===== src/rtl/basys_pkg.sv =====
// rtl/basys_pkg.sv - shared switch-select constants and debounce state type
package basys_pkg;

    localparam int NUM_SW = 15;
    localparam int IDX_W  = 4;

    typedef enum logic [0:0] {
        ST_STABLE   = 1'b0,
        ST_SETTLING = 1'b1
    } db_state_t;

endpackage


===== src/rtl/onehot_idx_enc.sv =====
// rtl/onehot_idx_enc.sv - one-hot switch vector to register index encoder
module onehot_idx_enc
    import basys_pkg::*;
(
    input  logic [NUM_SW-1:0] vec,
    output logic [IDX_W-1:0]  idx,
    output logic              valid
);

    logic [IDX_W-1:0] pos;

    always_comb begin
        pos   = '0;
        valid = 1'b0;
        for (int i = 0; i < NUM_SW; i++) begin
            if (vec[i]) begin
                pos = IDX_W'(i);
            end
        end
        // Exactly one bit set: nonzero and clearing the lowest set bit leaves nothing
        valid = (vec != '0) && ((vec & (vec - NUM_SW'(1))) == '0);
        idx   = valid ? pos : '0;
    end

endmodule


===== src/rtl/sw_select_debounce.sv =====
// rtl/sw_select_debounce.sv - synchronized, debounced switch vector to register index
module sw_select_debounce
    import basys_pkg::*;
#(
    parameter int DB_CYCLES = 16
) (
    input  logic              clk,
    input  logic              reset,
    input  logic [NUM_SW-1:0] sw,
    output logic [IDX_W-1:0]  reg_idx,
    output logic              idx_valid,
    output logic              idx_changed,
    output logic              busy
);

    localparam int CNT_W = $clog2(DB_CYCLES);
    localparam logic [CNT_W-1:0] CNT_LAST = CNT_W'(DB_CYCLES - 1);

    logic [NUM_SW-1:0] sync1;
    logic [NUM_SW-1:0] sync2;
    logic [NUM_SW-1:0] candidate;
    logic [NUM_SW-1:0] accepted;
    logic [CNT_W-1:0]  count;
    db_state_t         state;

    logic [IDX_W-1:0]  enc_idx;
    logic              enc_valid;

    onehot_idx_enc u_enc (
        .vec   (candidate),
        .idx   (enc_idx),
        .valid (enc_valid)
    );

    always_ff @(posedge clk) begin
        if (reset) begin
            sync1       <= '0;
            sync2       <= '0;
            candidate   <= '0;
            accepted    <= '0;
            count       <= '0;
            state       <= ST_STABLE;
            reg_idx     <= '0;
            idx_valid   <= 1'b0;
            idx_changed <= 1'b0;
            busy        <= 1'b0;
        end else begin
            sync1       <= sw;
            sync2       <= sync1;
            idx_changed <= 1'b0;
            case (state)
                ST_STABLE: begin
                    if (sync2 != accepted) begin
                        candidate <= sync2;
                        count     <= '0;
                        state     <= ST_SETTLING;
                        busy      <= 1'b1;
                    end
                end
                ST_SETTLING: begin
                    if (sync2 == candidate) begin
                        if (count == CNT_LAST) begin
                            accepted    <= candidate;
                            count       <= '0;
                            state       <= ST_STABLE;
                            busy        <= 1'b0;
                            reg_idx     <= enc_idx;
                            idx_valid   <= enc_valid;
                            idx_changed <= ({enc_idx, enc_valid} != {reg_idx, idx_valid});
                        end else begin
                            count <= count + CNT_W'(1);
                        end
                    end else if (sync2 == accepted) begin
                        // Input bounced back to the committed value: drop the attempt
                        count <= '0;
                        state <= ST_STABLE;
                        busy  <= 1'b0;
                    end else begin
                        candidate <= sync2;
                        count     <= '0;
                    end
                end
                default: begin
                    state <= ST_STABLE;
                    busy  <= 1'b0;
                end
            endcase
        end
    end

endmodule


===== config.mk =====
export PLATFORM = asap7
export DESIGN_NAME = sw_select_debounce
export DESIGN_NICKNAME = d
export VERILOG_FILES = /design/src/rtl/basys_pkg.sv /design/src/rtl/onehot_idx_enc.sv /design/src/rtl/sw_select_debounce.sv
export SDC_FILE = /design/constraint.sdc
export NUM_CORES = 1
export LEC_CHECK = 0
export ABC_AREA = 1
export BUFFER_PORTS_ARGS = -buffer_cell BUFx3_ASAP7_75t_R
export CAP_MARGIN = 20
export CORE_MARGIN = 2.5
export CORE_UTILIZATION = 55
export CORNER = TC
export DETAILED_ROUTE_END_ITERATION = 7
export PLACE_DENSITY = 0.75
export SYNTH_ARGS = -nofsm -noshare
export SYNTH_HDL_FRONTEND = slang
export SYNTH_SLANG_ARGS = --single-unit

===== constraint.sdc =====
# times in ps, capacitances in fF
create_clock -name clk -period 620 [get_ports clk]
set_input_delay 31 -clock clk [delete_from_list [all_inputs] [get_ports clk]]
set_output_delay 31 -clock clk [all_outputs]
set_load 1 [all_outputs]

Word level (Yosys, flattened, before mapping)
Cells that the tools add are included.

Register bits after elaboration: 72.

Muxes and demuxes: 33. Add/subtract/negate cells: 2. Reduce and logical (&&, ||, !) cells: 7. Bitwise logic cells: 4. Equality and inequality tests: 10.

Operators with widths (number): $mux 15 (3); $mux 4 (11); $eq 15x15->1 (2); $pmux 15 s2 (1); $and 15x15->15 (1); $logic_not 15->1 (1); $ne 15x15->1 (1); $reduce_bool 15->1 (1); $sub 15x1->15 const B (1); $mux 3 (4); $mux 1 (9); $reduce_and 3->1 (3); $pmux 4 s2 (1); $ne 2x2->1 const B (3); $ne 5x5->1 (1); $add 4x1->4 const B (1); $eq 4x4->1 const B (1); $mux 2 (2); $pmux 1 s2 (2); $reduce_or 4->1 (1); $ne 3x1->1 const B (1); $ne 3x2->1 const B (1); $not 1->1 (3); $logic_and 1x1->1 (1).

Depth between registers and ports, before layout
Gate-level depths: netlist of run 1.

Depth after elaboration: 16. Mapped depth: 13.

Hierarchy
From an unflattened synthesis of run 1, not the netlist that was laid out.

Cell total of the unflattened synthesis: 464. Area total of the unflattened synthesis: 62.271 sq um.

Modules (own cells, without submodules): sw_select_debounce (seq. area each 20.995 sq um, cells an instance 399, area an instance 55.550 sq um, instances 1); onehot_idx_enc (seq. area each 0.000 sq um, cells an instance 65, area an instance 6.721 sq um, instances 1).

Least setup slack after synthesis of run 1
No wires, ideal clock.

Path type: reg-to-reg. From: reg candidate[5]. To: reg candidate[13]. Slack: 311.0 ps. Buffers on the path: 1. Cell stages (with the launch flop): 10. Period minus slack after synthesis: 309.0 ps. Arrival time: 287.8 ps. Setup time: 21.2 ps. Required time: 598.8 ps. Cells stage by stage: DFFHQNx1 -> INVx1 -> OAI22x1 -> AO21x1 -> OR3x1 -> NOR3x2 -> NOR2x2 -> BUFx3 -> AO21x1 -> AOI21x1.

Cells in the longest elaborated chain, start to end: 3.

Ends and longest elaborated chain: start: declaration (RTL line sw_select_debounce.sv:21) `logic [NUM_SW-1:0] candidate;`; start signal: assignment (RTL line sw_select_debounce.sv:54) `candidate <= sync2;`; start signal: assignment (RTL line sw_select_debounce.sv:79) `candidate <= sync2;`; $eq 15x15->1 (RTL line sw_select_debounce.sv:61) `if (sync2 == candidate) begin`; $ne 2x2->1 (no line); $reduce_and 3->1 (no line).

Every way passes these cells. A chain may end at the register's enable or synchronous reset.

Worst setup path after layout of run 1
From: reg candidate[11]. To: reg idx_changed.

Cells in the longest elaborated chain, start to end: 6. Elaborated cells between the ends (all ways): 14. Those cells by class: add/sub (1); eq/ne (2); mux (5); bitwise (2); reduce/logical (4).

Ends and longest elaborated chain: $sub 15x1->15 / $mux 4 (equally long branches) (RTL line onehot_idx_enc.sv:21, onehot_idx_enc.sv:16); $and 15x15->15 / $mux 4 (equally long branches) (RTL line onehot_idx_enc.sv:21, onehot_idx_enc.sv:16); $logic_not 15->1 / $mux 4 (equally long branches) (RTL line onehot_idx_enc.sv:21, onehot_idx_enc.sv:16); $logic_and 1x1->1 / $mux 4 (equally long branches) (RTL line onehot_idx_enc.sv:21, onehot_idx_enc.sv:16); $mux 4 (RTL line onehot_idx_enc.sv:22) `idx = valid ? pos : '0;`; $ne 5x5->1 (RTL line sw_select_debounce.sv:69) `idx_changed <= ({enc_idx, enc_valid} != {reg_idx, idx_valid});`; end signal: assignment (RTL line sw_select_debounce.sv:69); end: declaration (RTL line sw_select_debounce.sv:12) `output logic idx_changed,`.

Parallel ways exist; a longest one is shown, timed or not.

==> impl_metrics.toml, run 1 <==
[synth]
dominantRegCellSynth = "DFFHQNx1"
syn-num-nets = 400
synthCells = 383
ys_warn_count = 1
ys_seq_elements = 72
synth_area_per_cell_um2 = 0.139
netlist_area_um2 = 53.3
ys_seq_area_frac = 0.394
yosysUniqueCellTypes = 39
synthArstFlopShare = 0

[clock_network]
clk_latency_ps = 65
clockRootBuffer = "BUFx2"
numCtsBuffers = 9
cts_tree = "done"
clock_path_buffers = 2
path_clk_slew_ps = 39
h-tree-depth = 3
clock-sinks = 72

[detailed_routing]
ant_nets = 0
wl_m3_um = 421
wire_per_inst_um = 1.69
dr_wl_m4_um = 83
vias = 3073
drc = 0
firstDrtPassIters = 4
drtIter0Drc = 100
routed_via_density = 6.17
m2Wirelength_um = 327
postRouteWirelength_um = 843

[worst_hold_path]
hp-class = "input port to flip-flop"
hold_start = "sw[1]"
whs_path_depth = 4
hold_path_end = "sync1[1]"

[global_route]
gr-total-overflow = 0
grt_max_degree = 53
grt_pass1_wl_um = 1430
grt_pass1_vias = 3004
grtUsageTotal = 0.0481

[floorplanning]
fp.dieW_um = 14.8
die_h_um = 14.8
placementRows = 35
ios = 24
core_um2 = 92.4
start_util = 0.577
die-area_um2 = 220

[setup_path]
r2r-start = "candidate[11]"
timing.rr.end = "idx_changed"
crit_arrival_ps = 433
crit_required_ps = 683
r2r_setup_slack_ps = 250
endpoint_kind = "flip-flop"
worstPathMaxFanout = 18
worstRegToRegCells = 10
startpoint_type = "flip-flop"
crit_type = "flip-flop to flip-flop"

[sta]
drv_slew = 0
setup-violations-final = 0
min_period_over_period = 0.596
rsz0062_at_grt = "false"
relSlewSlack = 0.523
min_period_ps = 370
fin_skew_ps = 6.61
finalHoldViolations = 0
tightest_slew_ps = 153
fin_tns_setup_ps = 0
fmax_ghz = 2.70
hold_ws_ps = 11.0

[run]
maxCapViolCount = 0

[power]
vdd_ir_drop_max_mv = 1.81
powerDensity_nw_per_um2 = 5660
p_leak_nw = 49.1

[placement]
io_buffers = 23
place_congestion = 0.568
hpwl_um = 627

[layout]
layout-drive-gt1-share = 0.336
fin_nets = 440
areaGrowthSynthToFinish_pct = 9.59
antennaDiodeCount = 0

[run_status]
outcome = "finished, final reports clean"
[registers in the layout (all words and copies together), names as in the netlist]
signal,count
sync1,15
accepted,15
sync2,15
idx_changed,1
reg_idx,4
count,4
candidate,15
state,1
idx_valid,1
busy,1
[cell families after synthesis]
| group | count (synthesis) | share of synthesized area |
|---|---|---|
| AOI/OAI and AO/OA | 113 | 0.230 |
| xor gates and xnor gates | 23 | 0.0705 |
| buffers and inverters | 65 | 0.0891 |
| DFF | 72 | 0.394 |
| and+or+nand+nor | 110 | 0.217 |
[layout make-up]
type,instances,area [um^2]
multi-input combinational,246,27.6
timing repair buffer,53,4.20
clock buffer,12,1.28
fill,443,33.9
tap,70,2.04
sequential,72,21.0
clock inverter,4,0.408
inverter,41,1.94
[through the flow]
stage          worst slack [ps]  area [um^2]   util  std cells  power, mW
2_1_floorplan               311         53.3      -        383      0.240
3_3_place_gp                270         54.6  0.591        452      0.242
3_5_place_dp                264         54.6  0.591        452      0.243
4_1_cts                     258         58.5  0.633        498      0.332
5_1_grt                     235         58.5  0.633        498      0.341
6_report                    250         58.5  0.633        498      0.331
[cell usage in the layout, fill, tap and decap left out, types with 2 or more instances in the layout]
master,synthesis,final
DFFHQNx1,72,72
AOI21x1,45,45
BUFx2,7,40
AO21x1,39,39
NOR2x1,38,38
INVx1,34,34
BUFx3,4,23
AND2x2,19,19
NAND2x1,18,18
OAI21x1,13,13
NAND2x2,12,12
XOR2x2,9,9
XNOR2x2,9,9
NOR2x2,7,7
OA21x2,6,6
INVx2,5,5
AND3x1,3,3
OAI22x1,3,3
NOR3x1,3,3
XOR2x1,3,3
XNOR2x1,2,2
OA211x2,2,2
OR3x1,2,2
AND4x1,2,2
INVx3,1,2
NAND3x1,2,2
INVx6,0,2
[cells in the mapped netlist (2+ instances only)]
cell	number	area, um^2
OR3x1	2	0.175
BUFx2	7	0.510
INVx2	5	0.292
XNOR2x2	9	1.44
NOR2x1	38	3.32
OAI22x1	3	0.437
OA21x2	6	0.612
AND4x1	2	0.204
AOI21x1	45	5.25
DFFHQNx1	72	21.0
AO21x1	39	3.41
NOR3x1	3	0.481
INVx1	34	1.49
BUFx6f	10	1.46
XNOR2x1	2	0.350
AND2x2	19	1.66
OAI21x1	13	1.52
NAND2x1	18	1.57
NAND3x1	2	0.321
XOR2x1	3	0.525
XOR2x2	9	1.44
OA211x2	2	0.233
BUFx3	4	0.350
BUFx4f	2	0.233
AND3x1	3	0.262
NOR2x2	7	1.02
NAND2x2	12	1.75
[routing by layer]
| layer | part of all wire | track usage | vias up |
|---|---|---|---|
| M5 | 0.013 | 0.00979 | 0 |
| M2 | 0.39 | 0.103 | 1640 |
| M1 | - | - | 1301 |
| M7 | 0 | 0 | - |
| M3 | 0.50 | 0.0956 | 112 |
| M6 | 0 | 0 | 0 |
| M4 | 0.098 | 0.0252 | 20 |
[timing repair]
item                      CTS  global route
hold buffers               30             0
resized for setup           0             0
setup buffers               0             0
hold endpoints to repair   15             0
[worst max-delay path by stage]
stage | from | end | slack, ps | cells past startpoint
global route | candidate[11] | idx_changed | 235 | 10
finish | candidate[11] | idx_changed | 250 | 10
CTS | candidate[11] | idx_changed | 258 | 10
floorplan | candidate[5] | candidate[13] | 311 | 9
detailed placement | candidate[11] | idx_changed | 264 | 10
global placement | candidate[8] | idx_changed | 270 | 9
[power breakdown]
part           switching (mW)  internal, mW  total (mW)
clock                  0.0521        0.0389      0.0911
sequential             0.0106         0.143       0.154
combinational          0.0499        0.0362      0.0862
total                   0.113         0.218       0.331
[critical path, stage by stage, from the launching register on]
cell and delay [ps]:
DFFHQNx1 95, INVx1 26, OAI22x1 21, NOR2x1 13
AND2x2 24, NAND3x2 20, NOR3x2 23, NAND2x2 42
INVx4 40, NAND2x2 37, AOI21x1 16
Power figures use the tool's default switching activity.
==> inputs of run 2 (changes only) <==
==> constraint.sdc (replaced) <==
# times in ps, capacitances in fF
create_clock -name clk -period 350 [get_ports clk]
set_input_delay 17.5 -clock clk [delete_from_list [all_inputs] [get_ports clk]]
set_output_delay 17.5 -clock clk [all_outputs]
set_load 1 [all_outputs]
==> run 2 against run 1 <==
  * Hold slack better by 2.7 ps
  * Non-clock buffer count up 28
  * Sequential power up 74%
  * Register-to-register slack worse by 230 ps
  * Cell area up 4.3%
  * Clock skew about the same
  * Clock power up 100%
  * Via count up 6.0%
  * Setup slack worse by 230 ps
  * Utilization up 2.7 points
  * Clock-buffer cell count down 1
  * Sequential share of layout area down 1.5 points
  * Largest cell class unchanged
==> impl_metrics.toml, run 2 (synthesis gave the netlist of run 1 again) <==
[run_status]
outcome = "finished, final reports clean"

[sta]
finalHoldViolations = 0
rsz0062_at_grt = "false"
setup-violations-final = 0
fin_skew_ps = 6.57
setup_slack_ps = 16.8
min_period_over_period = 0.952
fin_tns_setup_ps = 0
drv_slew = 0
min_period_ps = 333
tightest_slew_ps = 148
relSlewSlack = 0.538
fmax_ghz = 3.00

[setup_path]
crit_type = "flip-flop to flip-flop"
r2r_setup_slack_ps = 17
startpoint_type = "flip-flop"
endpoint_kind = "flip-flop"
r2r-start = "candidate[2]"
crit_arrival_ps = 383
worstPathMaxFanout = 6
crit_required_ps = 400
startpoint = "candidate[2]"

[global_route]
grt_pass1_wl_um = 1490
grtUsageTotal = 0.0509
grt_max_degree = 52
grt_pass1_vias = 3125
gr-total-overflow = 0

[floorplanning]
die_h_um = 14.8
fp.dieW_um = 14.8
ios = 24
start_util = 0.577
placementRows = 35
die-area_um2 = 220
core_um2 = 92.4

[clock_network]
path_clk_slew_ps = 40
numCtsBuffers = 9
clk_latency_ps = 66
h-tree-depth = 3
clock-sinks = 72
clockRootBuffer = "BUFx2"
cts_tree = "done"
clock_path_buffers = 2
postCtsSetupRepairBufs = 0

[layout]
mostFrequentLayoutCell = "DFFHQNx1"
antennaDiodeCount = 0
num-fill-cells = 468
layout-drive-gt1-share = 0.376
final_cells = 525
layout_common_cells = "DFFHQNx1 (72), BUFx2 (54), AOI21x1 (45)"
fin_nets = 468
areaGrowthSynthToFinish_pct = 14.3

[power]
internal_power_mw = 0.412
comb_power_share = 0.267
netSwitchingFraction = 0.328
p_seq_frac = 0.437
vdd_ir_drop_max_mv = 3.15
power.switching_mw = 0.202
p_leak_nw = 53.2
powerDensity_nw_per_um2 = 10100
p_clk_frac = 0.296

[detailed_routing]
routed_via_density = 6.21
firstDrtPassIters = 2
drtIter0Drc = 98
ant_nets = 0
drc = 0
postRouteWirelength_um = 905
wire_per_inst_um = 1.72
vias = 3258

[placement]
post-place-ws_ps = 22.7
hpwl_um = 659
place_congestion = 0.578
place_inst = 465
io_buffers = 23

[run]
maxCapViolCount = 0

[worst_hold_path]
hold_start = "sw[14]"
hp-class = "input port to flip-flop"
## run 2: changes by cell type in the layout (fill, tap and decap cells not counted)
cell / change
BUFx2: +14
BUFx3: +12
BUFx24: +1
BUFx4f: -1
BUFx6f: +1
INVx3: +1
INVx5: -1
## run 2: worst paths after layout
| path | end | depth (start not counted) |
|---|---|---|
| worst min register to register | sync2[9] | 1 |
| worst min-delay path | sync1[14] | 5 |
| worst max register to register | idx_changed | 12 |
| worst max-delay path | idx_changed | 12 |
## run 2: area by class of cell
type / instances / area, um^2 / area share
sequential: 72 / 21.0 / 0.344
clock inverter: 4 / 0.379 / 0.00622
inverter: 41 / 1.94 / 0.0318
tap: 70 / 2.04 / 0.0335
clock buffer: 11 / 1.53 / 0.0251
multi-input combinational: 246 / 27.6 / 0.453
timing repair buffer: 81 / 6.49 / 0.106
## run 2: power by group through the flow
stage | logic, mW | registers, mW | clock network, mW
final | 0.164 | 0.268 | 0.182
after global routing | 0.173 | 0.269 | 0.190
after CTS | 0.165 | 0.268 | 0.182
after detailed placement | 0.156 | 0.279 | 0
after global placement | 0.155 | 0.279 | 0
after floorplan | 0.153 | 0.272 | 0
## run 2: metal layers
layer  global-route usage  wire length (um)  vias up
M7                      0                 0        -
M6                      0                 0        0
M5                 0.0135                14        0
M4                 0.0212                80       21
M3                  0.104               458      145
M2                  0.107               351     1738
M1                      -                 -     1354
## run 2: timing repair
item / CTS / global route
resized for setup: 0 / 0
hold buffers: 45 / 0
setup endpoints to repair: 0 / 0
endpoints found under the hold margin: 15 / 0
## run 2: worst max-delay path, stage by stage (launching register included)
cell and delay [ps]:
DFFHQNx1 86, NAND2x2 33, NOR2x2 25, NAND2x2 24, NOR2x1 20, INVx2 13
NAND2x2 11, NOR2x2 20, NAND2x2 18, NOR2x2 14, NAND2x2 12, XOR2x1 27
AOI21x1 12
## run 2: through the flow
step / area [um^2] / utilization / total power [mW] / hold slack [ps]
detailed placement: 55.8 / 0.604 / 0.435 / 40.1
floorplan: 53.3 / - / 0.425 / 24.5
global route: 61.0 / 0.660 / 0.632 / 7.24
global placement: 55.8 / 0.604 / 0.434 / 40.0
finish: 61.0 / 0.660 / 0.614 / 13.7
CTS: 61.0 / 0.660 / 0.615 / 10.3
==> inputs of run 3 (changes only) <==
--- a/config.mk
+++ b/config.mk
@@ -11,6 +11,8 @@
 export CORE_MARGIN = 2.5
 export CORE_UTILIZATION = 55
 export CORNER = TC
+export CTS_BUF_LIST = BUFx4_ASAP7_75t_R
+export CTS_CLUSTER_SIZE = 12
 export DETAILED_ROUTE_END_ITERATION = 7
 export PLACE_DENSITY = 0.75
 export SYNTH_ARGS = -nofsm -noshare
==> run 3 against run 2 <==
  * Sequential power is essentially flat
  * Routed wire length shrank 3.3%
  * Cell count shrank 2.9%
  * Largest cell class unchanged
  * Die area is the same
  * Sequential share of layout area grew 0.89 points
  * Non-clock buffer count shrank 15
  * Utilization shrank 1.7 points
  * Flip-flop and latch count is the same
  * Clock power shrank 19%
  * Combinational power is essentially flat
  * Clock-buffer cell count shrank 2
==> impl_metrics.toml, run 3 (synthesis gave the netlist of run 1 again) <==
[detailed_routing]
vias = 3157
dr_wl_m4_um = 84
wire_per_inst_um = 1.72
routed_via_density = 6.19
firstDrtPassIters = 4
drc = 0
drtIter0Drc = 93
wl_m3_um = 439
postRouteWirelength_um = 875
ant_nets = 0
m2Wirelength_um = 337

[floorplanning]
core_um2 = 92.4
start_util = 0.577
ios = 24
fp.dieW_um = 14.8
die_h_um = 14.8
die-area_um2 = 220
placementRows = 35

[power]
p_leak_nw = 51.1
vdd_ir_drop_max_mv = 2.88
powerDensity_nw_per_um2 = 9720
p_total_mw = 0.578

[run]
maxCapViolCount = 0

[setup_path]
r2r-start = "candidate[2]"
crit_family = "simple AND/OR/NAND/NOR gates"
cp.depth = 10
startpoint = "candidate[2]"
endpoint_kind = "flip-flop"
startpoint_type = "flip-flop"
worstPathMaxFanout = 6
critPathCapture = "idx_changed"
timing.rr.end = "idx_changed"
crit_required_ps = 400
cp_slowest_cell = "DFFHQNx1"
critPathBufInv = 0
crit_type = "flip-flop to flip-flop"
r2r_setup_slack_ps = 24
cp_cell_sequence = "NAND2x2 > NOR2x2 > NAND2x2 > NOR2x1 > AOI21x1 > NOR2x2 > NAND3x1 > XOR2x1 > NOR3x1 > AOI21x1"
crit_arrival_ps = 376
slowest_delay_ps = 82
worstRegToRegCells = 10

[global_route]
grt_max_degree = 52
grtUsageTotal = 0.0496
gr-total-overflow = 0
grt_pass1_wl_um = 1450
grt_pass1_vias = 3052

[placement]
hpwl_um = 659
io_buffers = 23
place_congestion = 0.578
post-place-ws_ps = 22.7
place_area_um2 = 55.8

[clock_network]
cts_tree = "done"
path_clk_slew_ps = 25
clk_latency_ps = 63
postCtsSetupRepairBufs = 0
clock-sinks = 72
numCtsBuffers = 9
clock_path_buffers = 2
clockRootBuffer = "BUFx4"
cts_resized = 0
h-tree-depth = 3

[sta]
fin_skew_ps = 4.50
tightest_slew_ps = 148
fin_tns_setup_ps = 0
setup_slack_ps = 23.7
finalHoldViolations = 0
min_period_ps = 326
min_period_over_period = 0.932
setup-violations-final = 0
rsz0062_at_grt = "false"
drv_slew = 0
fmax_ghz = 3.06
relSlewSlack = 0.537

[layout]
fin_nets = 453
mostFrequentLayoutCell = "DFFHQNx1"
final_cell_area_um2 = 59.4
layout_common_cells = "DFFHQNx1 (72), AOI21x1 (45), AO21x1 (39)"
antennaDiodeCount = 0
areaGrowthSynthToFinish_pct = 11.4
layout-drive-gt1-share = 0.355

[worst_hold_path]
hp-class = "input port to flip-flop"

[run_status]
outcome = "finished, final reports clean"
[run 3: per-layer routing]
| metal | up-vias | share of wire | GRT usage |
|---|---|---|---|
| M7 | - | 0 | 0 |
| M1 | 1324 | - | - |
| M5 | 0 | 0.015 | 0.0103 |
| M6 | 0 | 0 | 0 |
| M4 | 19 | 0.096 | 0.0240 |
| M2 | 1675 | 0.39 | 0.104 |
| M3 | 139 | 0.50 | 0.102 |
[run 3: timing repair]
item,CTS,global route
endpoints found under the hold margin,15,0
hold buffers,30,0
endpoints found under the setup margin,0,0
[run 3: stage by stage]
step,util,instances,hold WS (ps)
CTS,0.643,510,1.99
floorplan,-,383,24.5
global route,0.643,510,0.221
detailed placement,0.604,465,40.1
finish,0.643,510,3.58
global placement,0.604,465,40.0
[run 3: where the power goes]
group	internal, mW	switching (mW)	leakage [nW]	total [mW]
Clock	0.0554	0.0922	1.74	0.148
Combinational	0.0683	0.0928	33.3	0.161
Sequential	0.254	0.0149	16.1	0.269
[run 3: worst min path at each step]
| stage | to | cells past startpoint | slack (ps) | from |
|---|---|---|---|---|
| final | sync1[12] | 4 | 4 | sw[12] |
| after global routing | sync1[14] | 4 | 0.2 | sw[14] |
| after CTS | sync1[12] | 4 | 2 | sw[12] |
| after detailed placement | sync1[5] | 2 | 40 | sw[5] |
| after global placement | sync1[7] | 2 | 40 | sw[7] |
| after floorplan | sync1[1] | 1 | 25 | sw[1] |
[run 3: worst register-to-register path, stage by stage (launching register included)]
cell and delay, ps:
DFFHQNx1 82, NAND2x2 34, NOR2x2 26, NAND2x2 24
NOR2x1 15, AOI21x1 18, NOR2x2 22, NAND3x1 31
XOR2x1 29, NOR3x1 19, AOI21x1 14
[run 3: final cells by class]
cell class / instances / area [um^2]
clock buffers: 9 / 0.919
clock inverters: 6 / 0.554
fillers: 482 / 32.9
inverters: 41 / 1.94
multi-input cells: 246 / 27.6
flip-flops and latches: 72 / 21.0
well taps: 70 / 2.04
repair buffers: 66 / 5.39
